The PDK used here is ASAP7 with modified .lib files: the timing, capacitance and power values were changed, while the .lef, .gds and wire RC files are unchanged. All results below are for the modified .lib, and differ from what the original PDK gives.

$ cat src/rtl/chacha_loader_if.sv
// ---------------------------------------------------------------------------
// chacha_loader_if
// Bundles the byte-load bus, block-done pulse, status flags and the state
// word write port of chacha_loader.
//   slave  : the loader itself (takes strobes/bytes, drives flags and writes)
//   master : the upstream agent (drives strobes/bytes/blk_done, sees flags)
// ---------------------------------------------------------------------------
interface chacha_loader_if;
    logic        wr_key;
    logic        wr_nnc;
    logic        wr_ctr;
    logic [7:0]  data_in;
    logic        blk_done;
    logic        busy;
    logic        key_valid;
    logic        nnc_valid;
    logic        ctr_valid;
    logic        ctr_wrap;
    logic        word_we;
    logic [3:0]  word_addr;
    logic [31:0] word_data;

    modport slave (
        input  wr_key, wr_nnc, wr_ctr, data_in, blk_done,
        output busy, key_valid, nnc_valid, ctr_valid, ctr_wrap,
        output word_we, word_addr, word_data
    );

    modport master (
        output wr_key, wr_nnc, wr_ctr, data_in, blk_done,
        input  busy, key_valid, nnc_valid, ctr_valid, ctr_wrap,
        input  word_we, word_addr, word_data
    );
endinterface

$ cat src/rtl/chacha_loader.sv
// ---------------------------------------------------------------------------
// chacha_loader
// Byte-serial loader in front of the ChaCha state array. Key (32 bytes),
// nonce (12 bytes) and counter (4 bytes) arrive one byte per cycle after a
// per-field strobe, are packed little-endian into 32-bit words and written
// to the state array with single-cycle word writes. Also owns the 32-bit
// block counter and advances it on each blk_done from the core.
// Ports:
//   clk    : clock
//   rst_n  : synchronous active-low reset
//   bus    : chacha_loader_if.slave (strobes, data_in, blk_done, busy,
//            valid flags, ctr_wrap, word_we/word_addr/word_data)
// ---------------------------------------------------------------------------
module chacha_loader #(
    parameter int unsigned KEY_BASE = 4,
    parameter int unsigned CTR_ADDR = 12,
    parameter int unsigned NNC_BASE = 13
) (
    input  logic            clk,
    input  logic            rst_n,
    chacha_loader_if.slave  bus
);

    localparam logic [1:0] IDLE     = 2'd0;
    localparam logic [1:0] LOAD_KEY = 2'd1;
    localparam logic [1:0] LOAD_NNC = 2'd2;
    localparam logic [1:0] LOAD_CTR = 2'd3;

    logic [1:0]  state_reg;
    logic [4:0]  byte_idx_reg;
    logic [23:0] acc_reg;        // bytes 0..2 of the word being assembled
    logic [31:0] counter_reg;
    logic        pending_reg;
    logic        key_valid_reg;
    logic        nnc_valid_reg;
    logic        ctr_valid_reg;
    logic        ctr_wrap_reg;
    logic        word_we_reg;
    logic [3:0]  word_addr_reg;
    logic [31:0] word_data_reg;

    logic [3:0]  base_addr;
    logic [4:0]  last_idx;
    logic [31:0] full_word;
    logic        strobe_any;
    logic        do_inc;

    always_comb begin
        base_addr = 4'(KEY_BASE);
        last_idx  = 5'd31;
        case (state_reg)
            LOAD_NNC: begin
                base_addr = 4'(NNC_BASE);
                last_idx  = 5'd11;
            end
            LOAD_CTR: begin
                base_addr = 4'(CTR_ADDR);
                last_idx  = 5'd3;
            end
            default: ;
        endcase
    end

    assign full_word  = {bus.data_in, acc_reg};
    assign strobe_any = bus.wr_key | bus.wr_nnc | bus.wr_ctr;
    // Increments only happen when the word port is otherwise free: idle and
    // no burst starting. Anything else is parked in the one-deep pending flag.
    assign do_inc     = (state_reg == IDLE) && !strobe_any && (bus.blk_done || pending_reg);

    always_ff @(posedge clk) begin
        if (!rst_n) begin
            state_reg     <= IDLE;
            byte_idx_reg  <= '0;
            acc_reg       <= '0;
            counter_reg   <= '0;
            pending_reg   <= 1'b0;
            key_valid_reg <= 1'b0;
            nnc_valid_reg <= 1'b0;
            ctr_valid_reg <= 1'b0;
            ctr_wrap_reg  <= 1'b0;
            word_we_reg   <= 1'b0;
            word_addr_reg <= '0;
            word_data_reg <= '0;
        end else begin
            word_we_reg <= 1'b0;

            case (state_reg)
                IDLE: begin
                    if (strobe_any) begin
                        // Strobe cycle carries byte 0 of the burst.
                        acc_reg[7:0] <= bus.data_in;
                        byte_idx_reg <= 5'd1;
                        if (bus.wr_key) begin
                            state_reg     <= LOAD_KEY;
                            key_valid_reg <= 1'b0;
                        end else if (bus.wr_nnc) begin
                            state_reg     <= LOAD_NNC;
                            nnc_valid_reg <= 1'b0;
                        end else begin
                            state_reg     <= LOAD_CTR;
                            ctr_valid_reg <= 1'b0;
                        end
                    end
                end
                default: begin
                    case (byte_idx_reg[1:0])
                        2'd0: acc_reg[7:0]   <= bus.data_in;
                        2'd1: acc_reg[15:8]  <= bus.data_in;
                        2'd2: acc_reg[23:16] <= bus.data_in;
                        default: begin
                            word_we_reg   <= 1'b1;
                            word_addr_reg <= base_addr + {1'b0, byte_idx_reg[4:2]};
                            word_data_reg <= full_word;
                        end
                    endcase

                    if (byte_idx_reg == last_idx) begin
                        state_reg    <= IDLE;
                        byte_idx_reg <= '0;
                        case (state_reg)
                            LOAD_KEY: key_valid_reg <= 1'b1;
                            LOAD_NNC: nnc_valid_reg <= 1'b1;
                            default: begin
                                ctr_valid_reg <= 1'b1;
                                counter_reg   <= full_word;
                                ctr_wrap_reg  <= 1'b0;
                            end
                        endcase
                    end else begin
                        byte_idx_reg <= byte_idx_reg + 5'd1;
                    end
                end
            endcase

            if (do_inc) begin
                counter_reg   <= counter_reg + 32'd1;
                word_we_reg   <= 1'b1;
                word_addr_reg <= 4'(CTR_ADDR);
                word_data_reg <= counter_reg + 32'd1;
                pending_reg   <= 1'b0;
                if (counter_reg == 32'hFFFF_FFFF) begin
                    ctr_wrap_reg <= 1'b1;
                end
            end else if (bus.blk_done) begin
                pending_reg <= 1'b1;
            end
        end
    end

    assign bus.busy      = (state_reg != IDLE);
    assign bus.key_valid = key_valid_reg;
    assign bus.nnc_valid = nnc_valid_reg;
    assign bus.ctr_valid = ctr_valid_reg;
    assign bus.ctr_wrap  = ctr_wrap_reg;
    assign bus.word_we   = word_we_reg;
    assign bus.word_addr = word_addr_reg;
    assign bus.word_data = word_data_reg;

endmodule
$ cat src/flat_wrapper.sv
// flat-port wrapper written by rule: the top's interface ports become plain ports
module chacha_loader_flat 
#(
    parameter int unsigned KEY_BASE = 4,
    parameter int unsigned CTR_ADDR = 12,
    parameter int unsigned NNC_BASE = 13
)
  (clk, rst_n, bus_wr_key, bus_wr_nnc, bus_wr_ctr, bus_data_in, bus_blk_done, bus_busy, bus_key_valid, bus_nnc_valid, bus_ctr_valid, bus_ctr_wrap, bus_word_we, bus_word_addr, bus_word_data);
  chacha_loader_if bus_i ();
  input  logic clk;
  input  logic rst_n;
  input wire logic [$bits(bus_i.wr_key)-1:0] bus_wr_key;
  input wire logic [$bits(bus_i.wr_nnc)-1:0] bus_wr_nnc;
  input wire logic [$bits(bus_i.wr_ctr)-1:0] bus_wr_ctr;
  input wire logic [$bits(bus_i.data_in)-1:0] bus_data_in;
  input wire logic [$bits(bus_i.blk_done)-1:0] bus_blk_done;
  output wire logic [$bits(bus_i.busy)-1:0] bus_busy;
  output wire logic [$bits(bus_i.key_valid)-1:0] bus_key_valid;
  output wire logic [$bits(bus_i.nnc_valid)-1:0] bus_nnc_valid;
  output wire logic [$bits(bus_i.ctr_valid)-1:0] bus_ctr_valid;
  output wire logic [$bits(bus_i.ctr_wrap)-1:0] bus_ctr_wrap;
  output wire logic [$bits(bus_i.word_we)-1:0] bus_word_we;
  output wire logic [$bits(bus_i.word_addr)-1:0] bus_word_addr;
  output wire logic [$bits(bus_i.word_data)-1:0] bus_word_data;
  assign bus_i.wr_key = bus_wr_key;
  assign bus_i.wr_nnc = bus_wr_nnc;
  assign bus_i.wr_ctr = bus_wr_ctr;
  assign bus_i.data_in = bus_data_in;
  assign bus_i.blk_done = bus_blk_done;
  assign bus_busy = bus_i.busy;
  assign bus_key_valid = bus_i.key_valid;
  assign bus_nnc_valid = bus_i.nnc_valid;
  assign bus_ctr_valid = bus_i.ctr_valid;
  assign bus_ctr_wrap = bus_i.ctr_wrap;
  assign bus_word_we = bus_i.word_we;
  assign bus_word_addr = bus_i.word_addr;
  assign bus_word_data = bus_i.word_data;
  chacha_loader #(.KEY_BASE(KEY_BASE), .CTR_ADDR(CTR_ADDR), .NNC_BASE(NNC_BASE)) u_core (.clk(clk), .rst_n(rst_n), .bus(bus_i));
endmodule
$ cat config.mk
export PLATFORM = asap7
export DESIGN_NAME = chacha_loader_flat
export DESIGN_NICKNAME = d
export VERILOG_FILES = /design/src/rtl/chacha_loader_if.sv /design/src/rtl/chacha_loader.sv /design/src/flat_wrapper.sv
export SDC_FILE = /design/constraint.sdc
export NUM_CORES = 1
export LEC_CHECK = 0
export BC_NLDM_LIB_FILES = /design/modified/asap7sc7p5t_AO_RVT_FF_nldm_211120.lib /design/modified/asap7sc7p5t_INVBUF_RVT_FF_nldm_220122.lib /design/modified/asap7sc7p5t_OA_RVT_FF_nldm_211120.lib /design/modified/asap7sc7p5t_SIMPLE_RVT_FF_nldm_211120.lib /design/modified/asap7sc7p5t_SEQ_RVT_FF_nldm_220123.lib
export BUFFER_PORTS_ARGS = -buffer_cell BUFx2_ASAP7_75t_R
export CAP_MARGIN = 20
export CORE_MARGIN = 1
export CORE_UTILIZATION = 54
export CORNER = BC
export CTS_BUF_LIST = BUFx4_ASAP7_75t_R BUFx8_ASAP7_75t_R BUFx16f_ASAP7_75t_R
export CTS_CLUSTER_SIZE = 10
export DETAILED_ROUTE_END_ITERATION = 8
export PLACE_DENSITY = 0.79
export SLEW_MARGIN = 30
export SYNTH_ARGS = -nofsm -noshare
export SYNTH_HDL_FRONTEND = slang
export SYNTH_SLANG_ARGS = --single-unit
$ cat constraint.sdc
# times in ps, capacitances in fF
create_clock -name clk -period 160 [get_ports clk]
set_input_delay 32 -clock clk [delete_from_list [all_inputs] [get_ports clk]]
set_output_delay 32 -clock clk [all_outputs]
set_load 10 [all_outputs]
$ cat asap7_excerpts/config.mk
# From asap7/config.mk (excerpt)
# A value set with ?= is a default, which the design's own settings replace.
export DONT_USE_CELLS          = *x1p*_ASAP7* *xp*_ASAP7*
export DONT_USE_CELLS          += SDF* ICG*
export MIN_ROUTING_LAYER       ?= M2
export MIN_CLK_ROUTING_LAYER   ?= M4
export MAX_ROUTING_LAYER       ?= M7
$ cat asap7_excerpts/tech.lef
# From asap7/lef/asap7_tech_1x_201209.lef (excerpt)
LAYER M2
  TYPE ROUTING ;
  DIRECTION HORIZONTAL ;
  WIDTH 0.018 ;
  PITCH 0.045 0.036 ;
END M2
LAYER M3
  TYPE ROUTING ;
  DIRECTION VERTICAL ;
  PITCH 0.036 ;
  WIDTH 0.018 ;
END M3
LAYER M4
  TYPE ROUTING ;
  DIRECTION HORIZONTAL ;
  PITCH 0.048 ;
  WIDTH 0.024 ;
END M4
LAYER M5
  TYPE ROUTING ;
  DIRECTION VERTICAL ;
  PITCH 0.048 ;
  WIDTH 0.024 ;
END M5
LAYER M6
  TYPE ROUTING ;
  DIRECTION HORIZONTAL ;
  PITCH 0.064 ;
  WIDTH 0.032 ;
END M6
LAYER M7
  TYPE ROUTING ;
  DIRECTION VERTICAL ;
  PITCH 0.064 ;
  WIDTH 0.032 ;
  TYPE ROUTING ;
  DIRECTION VERTICAL ;
END M7
# From asap7/lef/asap7sc7p5t_28_R_1x_220121a.lef (excerpt)
SITE asap7sc7p5t
  CLASS CORE ;
  SIZE 0.054 BY 0.270 ;
END asap7sc7p5t
$ cat asap7_excerpts/setRC.tcl
# From asap7/setRC.tcl (excerpt)
# kohm/um and fF/um, for estimates until the routed wires are extracted.
set_layer_rc -layer M2 -resistance 4.62311E-02 -capacitance 1.84542E-01
set_layer_rc -layer M3 -resistance 3.63251E-02 -capacitance 1.53955E-01
set_layer_rc -layer M4 -resistance 2.03083E-02 -capacitance 1.89434E-01
set_layer_rc -layer M5 -resistance 1.93005E-02 -capacitance 1.71593E-01
set_layer_rc -layer M6 -resistance 1.18619E-02 -capacitance 1.76146E-01
set_layer_rc -layer M7 -resistance 1.25311E-02 -capacitance 1.47030E-01
set_wire_rc -signal -resistance 3.23151E-02 -capacitance 1.73323E-01
set_wire_rc -clock -resistance 5.13971E-02 -capacitance 1.44549E-01
$ cat asap7_excerpts/modified/cells.lib
/* modified .lib (not the original values) */
/* Excerpt of the modified library that the flow read. Cells: for some kinds of gate, the type with
   the most total area after synthesis of the first run. Some cells of the worst setup path after
   synthesis of the first run are included. Delay tables are given for some arcs of that path, cut
   to the rows and columns near its slews and loads. Further tables are examples, with their first
   few index points only. All files have the units and conditions of the first. Everything else is
   left out. */
/* /design/modified/asap7sc7p5t_AO_RVT_FF_nldm_211120.lib (modified) */
library (asap7sc7p5t_AO_RVT_FF_nldm_211120) {
  delay_model : table_lookup;
  capacitive_load_unit (1,ff);
  leakage_power_unit : "1pW";
  time_unit : "1ps";
  voltage_unit : "1V";
  nom_voltage : 0.77;
  lu_table_template (delay_template_7x7_x1) {
    variable_1 : input_net_transition;
    variable_2 : total_output_net_capacitance;
  }
  cell (AO21x1_ASAP7_75t_R) {
    area : 0.08748;
    leakage_power () {
      value : 66.4322;
    }
    pin (Y) {
      direction : output;
      function : "(A1 * A2) + (B)";
    }
    pin (A1) {
      direction : input;
      capacitance : 0.514607;
      rise_capacitance : 0.514607;
      fall_capacitance : 0.507626;
    }
    pin (A2) {
      direction : input;
      capacitance : 0.526364;
      rise_capacitance : 0.526364;
      fall_capacitance : 0.526221;
    }
    pin (B) {
      direction : input;
      capacitance : 0.526604;
      rise_capacitance : 0.520259;
      fall_capacitance : 0.526604;
    }
  }
  cell (AOI21x1_ASAP7_75t_R) {
    area : 0.11664;
    pin (Y) {
      direction : output;
      function : "(!A1 * !B) + (!A2 * !B)";
      timing () {
        related_pin : "A2";
        timing_sense : negative_unate;
        timing_type : combinational;
        cell_rise (delay_template_7x7_x1) {
          index_1 ("5, 10, 20, 40");
          index_2 ("0.36, 0.72, 1.44");
          values ( \
            "4.69952, 5.37892, 6.70094", \
            "5.51354, 6.23058, 7.57059", \
            "6.6704, 7.51499, 9.06322", \
            "8.34491, 9.3627, 11.2383" \
          );
        }
      }
    }
    pin (A1) {
      direction : input;
      capacitance : 1.02903;
      rise_capacitance : 1.01532;
      fall_capacitance : 1.02903;
    }
    pin (A2) {
      direction : input;
      capacitance : 0.904509;
      rise_capacitance : 0.903737;
      fall_capacitance : 0.904509;
    }
    pin (B) {
      direction : input;
      capacitance : 1.03054;
      rise_capacitance : 1.03054;
      fall_capacitance : 1.02848;
    }
  }
}
/* /design/modified/asap7sc7p5t_INVBUF_RVT_FF_nldm_220122.lib (modified) */
library (asap7sc7p5t_INVBUF_RVT_FF_nldm_211120) {
  lu_table_template (delay_template_7x7_x1) {
    variable_1 : input_net_transition;
    variable_2 : total_output_net_capacitance;
  }
  cell (BUFx2_ASAP7_75t_R) {
    area : 0.0729;
    leakage_power () {
      value : 60.0152;
    }
    pin (Y) {
      direction : output;
      function : "A";
    }
    pin (A) {
      direction : input;
      capacitance : 0.68668;
      rise_capacitance : 0.68668;
      fall_capacitance : 0.68628;
    }
  }
  cell (BUFx3_ASAP7_75t_R) {
    area : 0.08748;
    pin (Y) {
      direction : output;
      function : "A";
      timing () {
        related_pin : "A";
        timing_sense : positive_unate;
        timing_type : combinational;
        cell_fall (delay_template_7x7_x1) {
          index_1 ("5, 10, 20");
          index_2 ("5.76, 11.52");
          values ( \
            "11.5515, 14.9099", \
            "12.6773, 16.037", \
            "14.8372, 18.2059" \
          );
        }
      }
    }
    pin (A) {
      direction : input;
      capacitance : 0.82528;
      rise_capacitance : 0.825106;
      fall_capacitance : 0.82528;
    }
  }
  cell (INVx1_ASAP7_75t_R) {
    area : 0.04374;
    leakage_power () {
      value : 23.4837;
    }
    pin (Y) {
      direction : output;
      function : "!A";
      timing () {
        related_pin : "A";
        timing_sense : negative_unate;
        timing_type : combinational;
        cell_rise (delay_template_7x7_x1) {
          index_1 ("5, 10");
          index_2 ("0.72, 1.44");
          values ( \
            "3.29476, 4.54755", \
            "4.23236, 5.61434" \
          );
        }
      }
    }
    pin (A) {
      direction : input;
      capacitance : 0.526461;
      rise_capacitance : 0.526432;
      fall_capacitance : 0.526461;
    }
  }
}
/* /design/modified/asap7sc7p5t_OA_RVT_FF_nldm_211120.lib (modified) */
library (asap7sc7p5t_OA_RVT_FF_nldm_211120) {
  lu_table_template (delay_template_7x7_x1) {
    variable_1 : input_net_transition;
    variable_2 : total_output_net_capacitance;
  }
  power_lut_template (power_template_7x7_x1) {
    variable_1 : input_transition_time;
    variable_2 : total_output_net_capacitance;
  }
  cell (OA211x2_ASAP7_75t_R) {
    area : 0.11664;
    leakage_power () {
      value : 81.3038;
    }
    pin (Y) {
      direction : output;
      function : "(A1 * B * C) + (A2 * B * C)";
      timing () {
        related_pin : "A1";
        timing_sense : positive_unate;
        timing_type : combinational;
        cell_rise (delay_template_7x7_x1) {
          index_1 ("5, 10");
          index_2 ("1.44, 2.88, 5.76");
          values ( \
            "12.7769, 14.6807, 17.825", \
            "13.7139, 15.5546, 18.714" \
          );
        }
      }
      internal_power () {
        related_pin : "C";
        when : "(!A1 * A2 * B)";
        rise_power (power_template_7x7_x1) {
          index_1 ("5, 10, 20");
          index_2 ("1.44, 2.88, 5.76");
          values ( \
            "0.234615, 0.240748, 0.250188", \
            "0.232439, 0.238365, 0.247886", \
            "0.229739, 0.234745, 0.237665" \
          );
        }
      }
    }
    pin (A1) {
      direction : input;
      capacitance : 0.633164;
      rise_capacitance : 0.627868;
      fall_capacitance : 0.633164;
    }
    pin (A2) {
      direction : input;
      capacitance : 0.66739;
      rise_capacitance : 0.666978;
      fall_capacitance : 0.66739;
    }
    pin (B) {
      direction : input;
      capacitance : 0.51131;
      rise_capacitance : 0.51131;
      fall_capacitance : 0.50344;
    }
    pin (C) {
      direction : input;
      capacitance : 0.523295;
      rise_capacitance : 0.523295;
      fall_capacitance : 0.513796;
    }
  }
}
/* /design/modified/asap7sc7p5t_SIMPLE_RVT_FF_nldm_211120.lib (modified) */
library (asap7sc7p5t_SIMPLE_RVT_FF_nldm_250407) {
  lu_table_template (delay_template_7x7) {
    variable_1 : input_net_transition;
    variable_2 : total_output_net_capacitance;
  }
  power_lut_template (power_template_7x7) {
    variable_1 : input_transition_time;
    variable_2 : total_output_net_capacitance;
  }
  cell (AND3x1_ASAP7_75t_R) {
    area : 0.08748;
    cell_leakage_power : 34.8204;
    leakage_power () {
      value : 34.8204;
    }
    pin (Y) {
      direction : output;
      function : "(A * B * C)";
      timing () {
        related_pin : "A";
        timing_sense : positive_unate;
        timing_type : combinational;
        cell_rise (delay_template_7x7) {
          index_1 ("5, 10, 20");
          index_2 ("0.72, 1.44");
          values ( \
            "9.13961, 10.625", \
            "9.86824, 11.3454", \
            "11.3126, 12.7975" \
          );
        }
      }
    }
    pin (A) {
      direction : input;
      capacitance : 0.725187;
      rise_capacitance : 0.724188;
      fall_capacitance : 0.725187;
    }
    pin (B) {
      direction : input;
      capacitance : 0.679816;
      rise_capacitance : 0.679816;
      fall_capacitance : 0.667416;
    }
    pin (C) {
      direction : input;
      capacitance : 0.716413;
      rise_capacitance : 0.716413;
      fall_capacitance : 0.703161;
    }
  }
  cell (NAND2x1_ASAP7_75t_R) {
    area : 0.08748;
    cell_leakage_power : 40.1625;
    leakage_power () {
      value : 40.1625;
    }
    pin (Y) {
      direction : output;
      function : "(!A) + (!B)";
      timing () {
        related_pin : "A";
        timing_sense : negative_unate;
        timing_type : combinational;
        cell_rise (delay_template_7x7) {
          index_1 ("5, 10, 20");
          index_2 ("0.72, 1.44");
          values ( \
            "5.27336, 6.6349", \
            "6.38791, 7.75758", \
            "8.36012, 9.98981" \
          );
        }
      }
      internal_power () {
        related_pin : "B";
        rise_power (power_template_7x7) {
          index_1 ("5, 10, 20");
          index_2 ("0.72, 1.44");
          values ( \
            "0.266762, 0.291657", \
            "0.243302, 0.264902", \
            "0.235009, 0.24793" \
          );
        }
      }
    }
    pin (A) {
      direction : input;
      capacitance : 1.17609;
      rise_capacitance : 1.17609;
      fall_capacitance : 1.13939;
    }
    pin (B) {
      direction : input;
      capacitance : 1.1778;
      rise_capacitance : 1.17604;
      fall_capacitance : 1.1778;
    }
  }
  cell (NOR2x1_ASAP7_75t_R) {
    area : 0.08748;
    cell_leakage_power : 30.2761;
    leakage_power () {
      value : 30.2761;
    }
    pin (Y) {
      direction : output;
      function : "(!A * !B)";
      timing () {
        related_pin : "A";
        timing_sense : negative_unate;
        timing_type : combinational;
        cell_rise (delay_template_7x7) {
          index_1 ("5, 10");
          index_2 ("0.72, 1.44, 2.88");
          values ( \
            "3.77544, 4.82658, 6.88248", \
            "4.45359, 5.53828, 7.60447" \
          );
        }
      }
    }
    pin (A) {
      direction : input;
      capacitance : 1.11123;
      rise_capacitance : 1.07381;
      fall_capacitance : 1.11123;
    }
    pin (B) {
      direction : input;
      capacitance : 1.12627;
      rise_capacitance : 1.12627;
      fall_capacitance : 1.12427;
    }
  }
  cell (OR3x1_ASAP7_75t_R) {
    area : 0.08748;
    cell_leakage_power : 34.9472;
    leakage_power () {
      value : 34.9472;
    }
    pin (Y) {
      direction : output;
      function : "(A) + (B) + (C)";
    }
    pin (A) {
      direction : input;
      capacitance : 0.705991;
      rise_capacitance : 0.705991;
      fall_capacitance : 0.704664;
    }
    pin (B) {
      direction : input;
      capacitance : 0.662242;
      rise_capacitance : 0.649577;
      fall_capacitance : 0.662242;
    }
    pin (C) {
      direction : input;
      capacitance : 0.697969;
      rise_capacitance : 0.683816;
      fall_capacitance : 0.697969;
    }
  }
  cell (OR3x2_ASAP7_75t_R) {
    area : 0.10206;
    pin (Y) {
      direction : output;
      function : "(A) + (B) + (C)";
      timing () {
        related_pin : "B";
        timing_sense : positive_unate;
        timing_type : combinational;
        cell_fall (delay_template_7x7) {
          index_1 ("10, 20");
          index_2 ("1.44, 2.88, 5.76, 11.52");
          values ( \
            "24.7154, 27.6063, 32.2809, 40.1333", \
            "26.9377, 29.8209, 34.4981, 42.3507" \
          );
        }
      }
    }
    pin (A) {
      direction : input;
      capacitance : 0.706937;
      rise_capacitance : 0.706937;
      fall_capacitance : 0.705819;
    }
    pin (B) {
      direction : input;
      capacitance : 0.662185;
      rise_capacitance : 0.649395;
      fall_capacitance : 0.662185;
    }
    pin (C) {
      direction : input;
      capacitance : 0.694881;
      rise_capacitance : 0.680797;
      fall_capacitance : 0.694881;
    }
  }
  cell (OR5x1_ASAP7_75t_R) {
    area : 0.11664;
    pin (Y) {
      direction : output;
      function : "(A) + (B) + (C) + (D) + (E)";
      timing () {
        related_pin : "D";
        timing_sense : positive_unate;
        timing_type : combinational;
        cell_fall (delay_template_7x7) {
          index_1 ("10, 20, 40");
          index_2 ("1.44, 2.88");
          values ( \
            "34.7741, 39.8665", \
            "36.4108, 41.5003", \
            "39.2015, 44.3191" \
          );
        }
      }
    }
    pin (A) {
      direction : input;
      capacitance : 0.612727;
      rise_capacitance : 0.612727;
      fall_capacitance : 0.610671;
    }
    pin (B) {
      direction : input;
      capacitance : 0.564276;
      rise_capacitance : 0.551971;
      fall_capacitance : 0.564276;
    }
    pin (C) {
      direction : input;
      capacitance : 0.562112;
      rise_capacitance : 0.549209;
      fall_capacitance : 0.562112;
    }
    pin (D) {
      direction : input;
      capacitance : 0.56255;
      rise_capacitance : 0.548645;
      fall_capacitance : 0.56255;
    }
    pin (E) {
      direction : input;
      capacitance : 0.606581;
      rise_capacitance : 0.59179;
      fall_capacitance : 0.606581;
    }
  }
  cell (XNOR2x2_ASAP7_75t_R) {
    area : 0.16038;
    cell_leakage_power : 118.861;
    leakage_power () {
      value : 118.861;
    }
    pin (Y) {
      direction : output;
      function : "(A * B) + (!A * !B)";
      timing () {
        related_pin : "A";
        timing_sense : non_unate;
        timing_type : combinational;
        cell_rise (delay_template_7x7) {
          index_1 ("5, 10, 20");
          index_2 ("1.44, 2.88");
          values ( \
            "15.5515, 17.252", \
            "16.418, 18.1226", \
            "17.9347, 19.6371" \
          );
        }
      }
    }
    pin (A) {
      direction : input;
      capacitance : 1.03895;
      rise_capacitance : 1.0328;
      fall_capacitance : 1.03895;
    }
    pin (B) {
      direction : input;
      capacitance : 0.973766;
      rise_capacitance : 0.973766;
      fall_capacitance : 0.881488;
    }
  }
}
/* /design/modified/asap7sc7p5t_SEQ_RVT_FF_nldm_220123.lib (modified) */
library (asap7sc7p5t_SEQ_RVT_FF_nldm_220123) {
  lu_table_template (delay_template_7x7) {
    variable_1 : input_net_transition;
    variable_2 : total_output_net_capacitance;
  }
  power_lut_template (passive_power_template_7x1) {
    variable_1 : input_transition_time;
  }
  cell (DFFHQNx1_ASAP7_75t_R) {
    area : 0.2916;
    leakage_power () {
      value : 85.8979;
    }
    pin (QN) {
      direction : output;
      function : "IQN";
      timing () {
        related_pin : "CLK";
        timing_sense : non_unate;
        timing_type : rising_edge;
        cell_fall (delay_template_7x7) {
          index_1 ("5, 10, 20");
          index_2 ("1.44, 2.88, 5.76");
          values ( \
            "21.1155, 24.5236, 29.751", \
            "22.0171, 25.426, 30.6529", \
            "23.6195, 27.0249, 32.2534" \
          );
        }
      }
    }
    pin (CLK) {
      direction : input;
      capacitance : 0.417608;
      rise_capacitance : 0.413959;
      fall_capacitance : 0.417608;
      internal_power () {
        when : "(!D * !QN)";
        fall_power (passive_power_template_7x1) {
          index_1 ("5, 10");
          values ( \
            "0.729938, 0.724046" \
          );
        }
      }
    }
    pin (D) {
      direction : input;
      capacitance : 0.49708;
      rise_capacitance : 0.49708;
      fall_capacitance : 0.495405;
    }
    ff (IQN,IQNN) {
      clocked_on : "CLK";
      next_state : "!D";
    }
  }
}
The following results are with the modified .lib, not the original.
Word level (Yosys, flattened, before mapping)
Cells that the tools add are included.
{"block": "word_totals", "reg_bits": 105, "inputBits": 14, "output_inout_bits": 42, "word_cells": 112}
{"block": "op_classes", "n_addsub": 3, "n_eq_ne": 16, "mux": 48, "n_bitwise": 5, "n_reduce_logical": 25}
{"operator": "$mux W32", "n": 7}
{"operator": "$add A32 B1 Y32 const B", "n": 1}
{"operator": "$eq A32 B32 Y1 const B", "n": 1}
{"operator": "$mux W1", "n": 26}
{"operator": "$mux W8", "n": 3}
{"operator": "$mux W5", "n": 3}
{"operator": "$mux W4", "n": 3}
{"operator": "$reduce_and A2 Y1", "n": 6}
{"operator": "$reduce_bool A2 Y1", "n": 6}
{"operator": "$ne A2 B1 Y1 const B", "n": 5}
{"operator": "$pmux W5 S2", "n": 1}
{"operator": "$reduce_and A5 Y1", "n": 2}
{"operator": "$mux W2", "n": 4}
{"operator": "$ne A2 B2 Y1 const B", "n": 4}
{"operator": "$pmux W4 S2", "n": 1}
{"operator": "$eq A2 B2 Y1 const B", "n": 3}
{"operator": "$add A5 B1 Y5 const B", "n": 1}
{"operator": "$eq A5 B5 Y1", "n": 1}
{"operator": "$add A4 B3 Y4", "n": 1}
{"operator": "$eq A2 B1 Y1 const B", "n": 2}
{"operator": "$logic_not A2 Y1", "n": 2}
{"operator": "$reduce_and A4 Y1", "n": 1}
{"operator": "$reduce_or A2 Y1", "n": 2}
{"operator": "$not A1 Y1", "n": 3}
{"operator": "6 further kinds", "n": 8}

Depth between registers and ports, before layout
Gate-level depths: netlist of the first run.
{"block": "depth", "word_depth": 7, "ltp_mapped": 9, "depth_no_buf": 6}

Worst setup path before layout of the first run
No wires, ideal clock.
{"block": "synth_path", "path_kind": "reg-to-reg", "startpoint": "reg u_core.counter_reg[3]", "endpoint": "reg u_core.ctr_wrap_reg, in the netlist u_core.bus.ctr_wrap", "setup_ps": 9.0, "arrival_time_ps": 175.4, "required_time_ps": 151.0, "path_slack_ps": -24.4, "path_stages_with_launch": 7, "n_path_buf": 1, "period_less_slack_ps": 184.4, "path_cell_list": "DFFHQNx1 > OR5x1 > OR3x1 > BUFx3 > OR3x2 > OR5x1 > AOI21x1"}
{"block": "synth_via", "elab_chain_len": 3}
{"item": "start: declaration", "line": "chacha_loader.sv:32", "text": "logic [31:0] counter_reg;"}
{"item": "start signal: assignment", "line": "chacha_loader.sv:125", "text": "counter_reg <= full_word;"}
{"item": "start signal: assignment", "line": "chacha_loader.sv:136", "text": "counter_reg <= counter_reg + 32'd1;"}
{"item": "$eq A32 B32 Y1", "line": "chacha_loader.sv:141", "text": "if (counter_reg == 32'hFFFF_FFFF) begin"}
{"item": "$mux W1", "line": "chacha_loader.sv:141"}
{"item": "$mux W1", "line": "chacha_loader.sv:135", "text": "if (do_inc) begin"}
{"item": "end signal: assignment", "line": "chacha_loader.sv:80", "text": "ctr_wrap_reg <= 1'b0;"}
{"item": "end signal: assignment", "line": "chacha_loader.sv:126", "text": "ctr_wrap_reg <= 1'b0;"}
{"item": "end signal: assignment", "line": "chacha_loader.sv:142", "text": "ctr_wrap_reg <= 1'b1;"}
{"item": "end: declaration", "line": "chacha_loader.sv:37", "text": "logic ctr_wrap_reg;"}
No other way between the ends.
A chain may end at the register's enable or synchronous reset.

Worst setup path after layout of the first run
{"block": "layout_path", "startpoint": "reg u_core.counter_reg[4]", "endpoint": "reg u_core.counter_reg[31]"}
{"block": "layout_via", "elab_chain_len": 2}
{"item": "$add A32 B1 Y32", "line": "chacha_loader.sv:136"}
{"item": "$mux W32", "line": "chacha_loader.sv:135"}
No other way between the ends.

Use of the excerpt's cells after synthesis of the first run
{"cell_type": "DFFHQNx1", "n": 105, "total_area_um2": 30.618}
{"cell_type": "OA211x2", "n": 62, "total_area_um2": 7.232}
{"cell_type": "NAND2x1", "n": 55, "total_area_um2": 4.811}
{"cell_type": "BUFx2", "n": 51, "total_area_um2": 3.718}
{"cell_type": "AO21x1", "n": 38, "total_area_um2": 3.324}
{"cell_type": "INVx1", "n": 72, "total_area_um2": 3.149}
{"cell_type": "OR3x1", "n": 27, "total_area_um2": 2.362}
{"cell_type": "XNOR2x2", "n": 10, "total_area_um2": 1.604}
{"cell_type": "AND3x1", "n": 16, "total_area_um2": 1.400}
{"cell_type": "NOR2x1", "n": 13, "total_area_um2": 1.137}
{"cell_type": "AOI21x1", "n": 8, "total_area_um2": 0.933}
{"cell_type": "OR5x1", "n": 8, "total_area_um2": 0.933}
{"cell_type": "OR3x2", "n": 1, "total_area_um2": 0.102}
{"cell_type": "BUFx3", "n": 1, "total_area_um2": 0.087}
{"cell_type": "other types (20)", "n": 172, "total_area_um2": 20.368}
{"cell_type": "all cells", "n": 639, "total_area_um2": 81.779}

Slew, load and delay along the worst setup path after synthesis of the first run
No wires, ideal clock.
{"block": "synth_launch", "path_kind": "reg-to-reg", "launch_clk_at_ps": 0.0}
{"cell_type": "DFFHQNx1", "pins": "CLK -> QN", "edge_in_out": "rise -> fall", "in_slew_ps": 0.0, "output_load_fF": 4.17, "arc_delay_ps": 26.0, "out_arrival_ps": 26.0}
{"cell_type": "OR5x1", "pins": "D -> Y", "edge_in_out": "fall -> fall", "in_slew_ps": 18.2, "output_load_fF": 2.81, "arc_delay_ps": 40.9, "out_arrival_ps": 66.9}
{"cell_type": "OR3x1", "pins": "A -> Y", "edge_in_out": "fall -> fall", "in_slew_ps": 22.0, "output_load_fF": 0.83, "arc_delay_ps": 22.7, "out_arrival_ps": 89.6}
{"cell_type": "BUFx3", "pins": "A -> Y", "edge_in_out": "fall -> fall", "in_slew_ps": 9.2, "output_load_fF": 10.23, "arc_delay_ps": 15.1, "out_arrival_ps": 104.7}
{"cell_type": "OR3x2", "pins": "B -> Y", "edge_in_out": "fall -> fall", "in_slew_ps": 13.9, "output_load_fF": 4.31, "arc_delay_ps": 30.8, "out_arrival_ps": 135.5}
{"cell_type": "OR5x1", "pins": "E -> Y", "edge_in_out": "fall -> fall", "in_slew_ps": 17.3, "output_load_fF": 0.90, "arc_delay_ps": 33.9, "out_arrival_ps": 169.3}
{"cell_type": "AOI21x1", "pins": "A2 -> Y", "edge_in_out": "fall -> rise", "in_slew_ps": 12.2, "output_load_fF": 0.50, "arc_delay_ps": 6.1, "out_arrival_ps": 175.4}
{"block": "synth_capture", "arrival_time_ps": 175.4, "required_time_ps": 151.0, "path_slack_ps": -24.4}

The following results are with the modified .lib, not the original.
==> results_dict.tcl, run 1 <==
set metrics [dict create \
    status "complete, but fails checks" \
    violations "negative setup slack" \
    synth_comb_area_leader "compound AO/OA/AOI/OAI gates" \
    path_clk_slew_ps 15 \
    crit_end "u_core.counter_reg[31]" \
    finalNetCount 747 \
    clockBufferDepth 2 \
    io_pins 56 \
    syn_avg_cell_area_um2 0.1280 \
    skew_ps 3.040 \
    die_w_um 14.31 \
    cp.buffers_inverters 1 \
    drive_gt1_share_pct 41.33 \
    synth-compound-area-share_pct 31.36 \
    combPwrFrac_pct 27.4 \
    fmax_mhz 6059 \
    vias_per_cell 7.995 \
    fin_util_pct 62.80 \
    rsz0062_at_grt "true" \
    drt.antenna.violating_nets 0 \
    slowest_stage "OR5x1" \
    power.share.clock_pct 24.9 \
    cp_max_fo 4 \
    die_area_um2 204.7 \
    place.gp.congestion 0.5996 \
    crit_top_cell "OR4x1" \
    ys_seq_area_share_pct 37.44 \
    cpPeakStageDelay_ps 38 \
    synthFlopType "DFFHQNx1" \
    synthCells 639 \
    drt_iter0_drc 223 \
    fin_crit_sh_pct 103.1 \
    min_path_cells 3 \
    r2r_slack_ps -5 \
    grt_max_degree 50 \
    grt_usage_pct 11.15 \
    r2r-end "u_core.counter_reg[31]" \
    grt_pass1_wl_um 2971 \
    first_global_vias 5926 \
    setup_viol 15 \
    netlist_area_um2 81.78 \
    power.density_nw_per_um2 26290 \
    placed_area_um2 91.37 \
    die_h_um 14.31 \
    drc 0 \
    cp-end-kind "register" \
    drt-total-wl_um 1892 \
    clock_latency_ps 35 \
    synth_fa_ha_area_share_pct 0 \
    routed.top_layer "M5" \
    h-tree-depth 3 \
    root_buffer "BUFx4" \
    r2r_cells 6 \
    p_sw_share_pct 28.54 \
    routedWlPerCell_um 2.285 \
    synthDistinctLibCells 34 \
    worstSetupPathType "register to register" \
    wl_m3_um 951 \
    core_area_um2 148.9 \
    path_depth 6 \
    route.m4.wl_um 223 \
    synthSimpleGateAreaFrac_pct 20.34 \
    clock_sinks 105 \
    yosys_register_bits 105 \
    area_delta_synth_final_pct 14.37 \
    worstPathArrival_ps 195 \
    async_reset_ff_share_pct 0 \
    cp_cell_sequence "OR5x1 > BUFx3 > OR4x1 > OR4x1 > NOR3x1 > OA31x2" \
    seq_power_share_pct 47.7 \
    vias 6620 \
    fin_area_um2 93.53 \
    relSlewSlack_pct 72.37 \
    ctsHoldBuffers 0 \
    finalCriticalPeriod_ps 165.0 \
    p_switching_uw 701.9 \
    crit_family "simple AND/OR/NAND/NOR gates" \
    numCtsBuffers 9 \
    fill_cells 771 \
    synth-xor-area-share_pct 2.353 \
    finalHoldViolations 0 \
    whs_ps 12.38 \
    p_int_mw 1.757 \
    port_buffers 55 \
    maxCapViolCount 0 \
    grt_overflow_total 0 \
    wl_m2_um 666 \
    vdd_drop_max_v 0.007510 \
    antenna_cells 0 \
    startpoint "u_core.counter_reg[4]" \
    r2r_start "u_core.counter_reg[4]" \
    start_kind "register" \
    tightestPinTransition_ps 88.43 \
    power_leakage_nw 43.00 \
    syn-num-nets 653 \
    ys_warn_count 1 \
    fin_ws_ps -5.033 \
    drt-pass1-iter-count 4 \
    min_path_type "primary input to register" \
    crit_required_ps 190 \
    cts_tree "done" \
    rows 45 \
    hpwl_um 1353 \
    start_util_pct 54.91 \
    final-max-slew-violation-count 0 \
]
-- cell families (layout without fill, tap and decap cells) --
| kind of cell | count (synthesis) | after routing |
|---|---|---|
| AOI/OAI and AO/OA | 221 | 221 |
| and+or+nand+nor | 177 | 177 |
| DFF | 105 | 105 |
| xor gates and xnor gates | 12 | 12 |
| buffers and inverters | 124 | 223 |
-- cells in the final DEF, fill, tap and decap left out, types with 6 or more instances in the layout --
master and instances:
DFFHQNx1 104, BUFx4 11, OA211x2 62, AND4x1 7
BUFx2 55, AND3x1 16, XNOR2x2 10, AO221x1 8
OR4x1 19, OAI21x1 25, AO32x1 6, INVx1 75
OR2x2 10, NAND2x1 55, OR3x1 26, AND2x2 11
OA21x2 52, AO21x1 38, AOI21x1 8, BUFx3 75
AOI221x1 8, OR5x1 8, NOR2x1 13
-- area by class of cell --
type / count / area, um2 / area share [%]
clock inverters: 4 / 0.2187 / 0.2338
well taps: 90 / 2.624 / 2.806
repair buffers: 135 / 11.30 / 12.08
clock buffers: 12 / 1.298 / 1.387
inverters: 72 / 3.149 / 3.367
flip-flops and latches: 105 / 30.63 / 32.75
multi-input cells: 410 / 44.31 / 47.37
-- layer usage --
metal	GRT usage, %	up-vias
M7	0	-
M6	0	0
M5	2.929	0
M4	1.797	64
M3	23.01	534
M2	26.21	3560
M1	-	2462
-- cells in the mapped netlist (all sizes together), types with 7 or more instances --
library cell,instances,area share (%)
DFFHQN,105,37
INV,72,3.9
OA211,62,8.8
NAND2,55,5.9
BUF,52,4.7
OA21,52,6.5
AO21,38,4.1
OR3,28,3.0
OAI21,25,3.6
OR4,19,2.4
AND3,16,1.7
NOR2,13,1.4
AND2,11,1.2
OR2,11,1.2
XNOR2,10,2.0
AO221,8,1.4
AOI21,8,1.1
AOI221,8,2.0
OR5,8,1.1
AND4,7,0.87
-- worst min-delay path by stage --
stage                                  start                  endpoint  slack, ps
floorplan            u_core.bus.word_addr[2]   u_core.bus.word_addr[2]         23
global placement    u_core.bus.word_data[21]  u_core.bus.word_data[21]         24
detailed placement  u_core.bus.word_data[21]  u_core.bus.word_data[21]         24
CTS                               bus_wr_ctr      u_core.bus.ctr_valid         12
global route                      bus_wr_ctr      u_core.bus.ctr_valid         12
finish                            bus_wr_ctr      u_core.bus.ctr_valid         12
-- timing repair --
action / CTS / global route
pin swaps: 10 / 17
endpoints found under the setup margin: 12 / 23
gates resized for setup: 2 / 1
setup buffers: 4 / 2
-- power groups by stage --
| stage | Combinational [mW] | Sequential, mW | Clock (mW) |
|---|---|---|---|
| floorplan | 0.524 | 1.20 | 0 |
| global placement | 0.663 | 1.20 | 0 |
| detailed placement | 0.669 | 1.20 | 0 |
| CTS | 0.671 | 1.17 | 0.612 |
| global route | 0.695 | 1.18 | 0.639 |
| finish | 0.674 | 1.17 | 0.612 |
-- metrics by stage --
stage                     TNS [ps]  power, mW  setup WS, ps  cells
after floorplan             -73.97      1.728        -16.23    639
after global placement      -30.13      1.866        -3.966    806
after global routing        -69.53      2.509        -6.869    828
after detailed placement    -46.91      1.874        -6.155    806
after CTS                   -12.97      2.456        -2.678    826
final                       -36.78      2.459        -5.033    828
-- worst register-to-register path: stages (launching register included) --
cell,delay [ps]
DFFHQNx1,23
OR5x1,38
BUFx3,14
OR4x1,32
OR4x1,32
NOR3x1,9
OA31x2,14
Note: power is estimated with default switching activity, not from simulation.
==> run 2, diff against run 1 <==
ABC_AREA = 1   (was unset)
CORE_UTILIZATION = 55   (was 54)
PLACE_DENSITY = 0.8   (was 0.79)
The following results are with the modified .lib, not the original.
==> results_dict.tcl, run 2 <==
set metrics [dict create \
    setup_viol 0 \
    start_kind "register" \
    clock_latency_ps 35 \
    synth_area_leaders "DFFHQNx1 35%, AOI21x1 18%, NOR2x1 9.9%" \
    ctsHoldBuffers 0 \
    grt_overflow_total 0 \
    r2r_start "u_core.state_reg[1]" \
    first_global_vias 5518 \
    clock_sinks 105 \
    final_common_cell "INVx1" \
    clockBufferDepth 2 \
    skew_ps 3.057 \
    cts_resized 0 \
    rsz0062_at_grt "false" \
    area_delta_synth_final_pct 8.478 \
    antenna_cells 0 \
    finalCriticalPeriod_ps 140.4 \
    relSlewSlack_pct 67.97 \
    ys_seq_area_share_pct 35.33 \
    status "finished, final reports clean" \
    die_area_um2 211.8 \
    drt_iter0_drc 99 \
    h-tree-depth 3 \
    numCtsBuffers 9 \
    root_buffer "BUFx4" \
    path_clk_slew_ps 15 \
    cts_tree "done" \
    worstPathArrival_ps 172 \
    grt_pass1_wl_um 2619 \
    worstSetupPathType "register to register" \
    synthCells 729 \
    grt_max_degree 53 \
    drt.antenna.violating_nets 0 \
    wl_m2_um 630 \
    cp-end-kind "register" \
    crit_required_ps 192 \
    final-max-slew-violation-count 0 \
    min_path_type "primary input to register" \
    yosys_register_bits 105 \
    route.m4.wl_um 146 \
    start_util_pct 55.94 \
    maxCapViolCount 0 \
    cts_setup_buffers 0 \
    synthDistinctLibCells 30 \
    vias_per_cell 6.681 \
    cp_max_fo 14 \
    power_leakage_nw 36.19 \
    min-delay-start "bus_data_in[2]" \
    netlist_area_um2 86.66 \
    synth_common_cells "136 x INVx1, 133 x AOI21x1, 105 x DFFHQNx1" \
    wl_m3_um 767 \
    fin_area_um2 94.01 \
    core_area_um2 154.9 \
    finalNetCount 792 \
    synth_top_area_cell "DFFHQNx1" \
    rows 46 \
    finalPower_mw 2.523 \
    drive_gt1_share_pct 22.22 \
    routedWlPerCell_um 1.805 \
    tns_ps 0 \
    yosysTopAreaCellShare_pct 35.33 \
    synthFlopType "DFFHQNx1" \
    tightestPinTransition_ps 102.5 \
    place.gp.congestion 0.5634 \
    startpoint "u_core.state_reg[1]" \
    die_h_um 14.55 \
    syn_avg_cell_area_um2 0.1189 \
    finalHoldViolations 0 \
    yosys.cell_count.top_type "INVx1" \
    hpwl_um 1246 \
    ys_warn_count 1 \
    drt-total-wl_um 1579 \
    vias 5846 \
    power.density_nw_per_um2 26830 \
    placed_area_um2 92.29 \
    async_reset_ff_share_pct 0 \
    fmax_mhz 7122 \
    layout_common_cells "137 x INVx1, 133 x AOI21x1, 105 x DFFHQNx1, 98 x NOR2x1, 55 x BUFx2" \
    grt_usage_pct 9.471 \
    port_buffers 55 \
    syn-num-nets 743 \
    io_pins 56 \
    vdd_drop_max_v 0.007523 \
    die_w_um 14.55 \
    drc 0 \
    fin_crit_sh_pct 87.75 \
    drt-pass1-iter-count 4 \
]
==> run 2: cell types whose count changed in the layout (fill, tap and decap cells not counted), sizes merged, moves of 11 or more <==
cell and delta:
OR4 -19, INV +68, AND2 +19, AOI21 +125
NAND2 -16, OR2 -11, OR3 -28, BUF -68
NOR2 +88, OA211 -52, OAI21 -21, OA21 -29
AO21 +13, AND3 +13
==> run 2: power breakdown <==
part	switching (mW)	total, mW	internal [mW]
sequential	0.0645	1.19	1.13
clock	0.300	0.639	0.339
combinational	0.391	0.693	0.302
==> run 2: final timing paths <==
path | end | slack, ps | cells after the start
setup / recovery | u_core.counter_reg[30] | 20 | 8
hold / removal | u_core.acc_reg[10] | 9 | 2
setup reg to reg | u_core.counter_reg[30] | 20 | 8
hold reg to reg | u_core.acc_reg[21] | 22 | 1
==> run 2: area by class of cell <==
type / instances / area [um2]
sequential: 105 / 30.62
inverter: 139 / 6.138
clock inverter: 5 / 0.4520
clock buffer: 11 / 1.268
fill: 791 / 60.92
multi-input combinational: 455 / 47.36
timing repair buffer: 68 / 5.497
tap: 92 / 2.683
==> run 2: worst max-delay path, stage by stage, from the launching register on <==
cell	delay (ps)
DFFHQNx1	29
INVx1	15
AO21x1	11
AND3x1	14
AND2x2	12
NOR2x2	9
INVx2	15
BUFx6f	15
AOI21x1	7
==> run 2: per-layer routing <==
| metal | up-vias | global-route usage [%] | share of wire, % |
|---|---|---|---|
| M3 | 274 | 18.79 | 49 |
| M2 | 3116 | 22.54 | 40 |
| M4 | 47 | 2.235 | 9.2 |
| M5 | 0 | 2.388 | 2.2 |
| M7 | - | 0 | 0 |
| M6 | 0 | 0 | 0 |
| M1 | 2409 | - | - |
==> run 2: logic make-up (layout without fill, tap and decap cells) <==
family / count (synthesis) / after routing / share of synthesized area [%]
buffers and inverters: 169 / 223 / 10.03
AO/OA/AOI/OAI: 229 / 229 / 29.09
flip-flops: 105 / 105 / 35.33
AND/OR/NAND/NOR: 208 / 208 / 22.22
XOR/XNOR: 18 / 18 / 3.331
==> run 2: through the flow <==
stage | setup WS [ps] | utilization, % | std cells | hold slack [ps]
6_report | 19.60 | 60.68 | 875 | 9.040
5_1_grt | 13.46 | 60.68 | 875 | 6.608
4_1_cts | 19.52 | 60.68 | 875 | 7.894
3_5_place_dp | 20.83 | 59.57 | 859 | 21.75
3_3_place_gp | 21.51 | 59.57 | 859 | 21.45
2_1_floorplan | 26.52 | - | 729 | 20.95
==> run 3, diff against run 2 <==
PLACE_DENSITY = unset   (was 0.8)
PLACE_DENSITY_LB_ADDON = 0.3   (was unset)
The following results are with the modified .lib, not the original.
==> results_dict.tcl, run 3 (same netlist as run 2, synthesis figures left out) <==
set metrics [dict create \
    first_global_vias 5578 \
    cp-end-kind "primary output" \
    wl_m3_um 808 \
    finalPower_mw 2.424 \
    vias 5848 \
    drt-total-wl_um 1624 \
    combPwrFrac_pct 28.7 \
    drt_iter0_drc 145 \
    stdcell_count 874 \
    finalNetCount 792 \
    placed_area_um2 92.41 \
    root_buffer "BUFx4" \
    layout_common_cells "138 x INVx1, 133 x AOI21x1, 105 x DFFHQNx1, 98 x NOR2x1, 55 x BUFx2" \
    startpoint "u_core.state_reg[1]" \
    cts_setup_buffers 0 \
    wl_m2_um 649 \
    grt_max_degree 35 \
    antenna_cells 0 \
    finalCriticalPeriod_ps 138.3 \
    final-max-slew-violation-count 0 \
    hpwl_um 1273 \
    drt.antenna.violating_nets 0 \
    cts_resized 0 \
    fin_util_pct 60.53 \
    core_area_um2 154.9 \
    port_buffers 55 \
    p_int_mw 1.675 \
    ctsHoldBuffers 0 \
    start_util_pct 55.94 \
    cp_max_fo 6 \
    place.gp.congestion 0.5480 \
    rows 46 \
    route.m4.wl_um 132 \
    vdd_drop_max_v 0.007032 \
    grt_overflow_total 0 \
    drive_gt1_share_pct 21.99 \
    fin_crit_sh_pct 86.41 \
    drc 0 \
    start_kind "register" \
    p_switching_uw 748.8 \
    grt_pass1_wl_um 2654 \
    grt_usage_pct 9.799 \
    power.share.clock_pct 22.2 \
    dp_cells 859 \
    die_area_um2 211.8 \
    die_h_um 14.55 \
    fmax_mhz 7233 \
    clockBufferDepth 2 \
    power.density_nw_per_um2 25850 \
    numCtsBuffers 9 \
    skew_ps 2.285 \
    worstPathArrival_ps 106 \
    min-delay-start "bus_data_in[7]" \
    relSlewSlack_pct 81.01 \
    die_w_um 14.55 \
    fin_ws_ps 21.74 \
    p_sw_share_pct 30.89 \
    io_pins 56 \
    final_common_cell "INVx1" \
    r2r_start "u_core.state_reg[1]" \
    power_leakage_nw 36.02 \
    setup_viol 0 \
    crit_required_ps 128 \
    status "finished, final reports clean" \
    tns_ps 0 \
    clock_sinks 105 \
    vias_per_cell 6.691 \
    seq_power_share_pct 49.1 \
    whs_ps 9.697 \
    clock_latency_ps 34 \
    cts_tree "done" \
    tightestPinTransition_ps 60.77 \
    routedWlPerCell_um 1.858 \
    h-tree-depth 3 \
    area_delta_synth_final_pct 8.209 \
    fin_area_um2 93.78 \
    pre_cts_ws_ps 19.56 \
    finalHoldViolations 0 \
    min_path_type "primary input to register" \
    path_clk_slew_ps 14 \
    worstSetupPathType "register to primary output" \
    drt-pass1-iter-count 3 \
    maxCapViolCount 0 \
    rsz0062_at_grt "false" \
]
==> run 3: cell count changes in the layout (fill, tap and decap cells not counted) <==
cell    delta
BUFx3      -2
BUFx6f     +2
BUFx8      -2
INVx4      +2
INVx1      +1
INVx5      -1
INVx6      -1
==> run 3: routing by layer <==
metal / global-route usage [%] / part of all wire, % / vias up
M5: 2.662 / 2.1 / 0
M1: - / - / 2408
M7: 0 / 0 / -
M4: 2.047 / 8.1 / 36
M6: 0 / 0 / 0
M2: 22.78 / 40 / 3125
M3: 19.95 / 50 / 279
==> run 3: cell type report <==
type                    instances  area (um2)
well taps                      92       2.683
fillers                       843       61.15
inverters                     139       6.138
clock buffers                   9      0.9185
clock inverters                 6      0.4520
multi-input cells             455       47.36
repair buffers                 68       5.613
flip-flops and latches        105       30.62
==> run 3: power groups by stage <==
stage | combinational [mW] | clock, mW | sequential (mW)
after global placement | 0.690 | 0 | 1.22
after global routing | 0.722 | 0.567 | 1.20
after CTS | 0.697 | 0.543 | 1.19
after detailed placement | 0.696 | 0 | 1.22
after floorplan | 0.595 | 0 | 1.22
final | 0.694 | 0.539 | 1.19
==> run 3: path summary, 6_finish.rpt <==
check | end | slack, ps | cells after the start
min | u_core.acc_reg[15] | 10 | 2
max reg2reg | u_core.counter_reg[4] | 22 | 8
min reg2reg | u_core.acc_reg[23] | 22 | 1
max | bus_busy | 22 | 3
==> run 3: critical path: stages (launching register included) <==
cell and delay, ps:
DFFHQNx1 29, AND2x4 13, INVx1 9, BUFx2 19
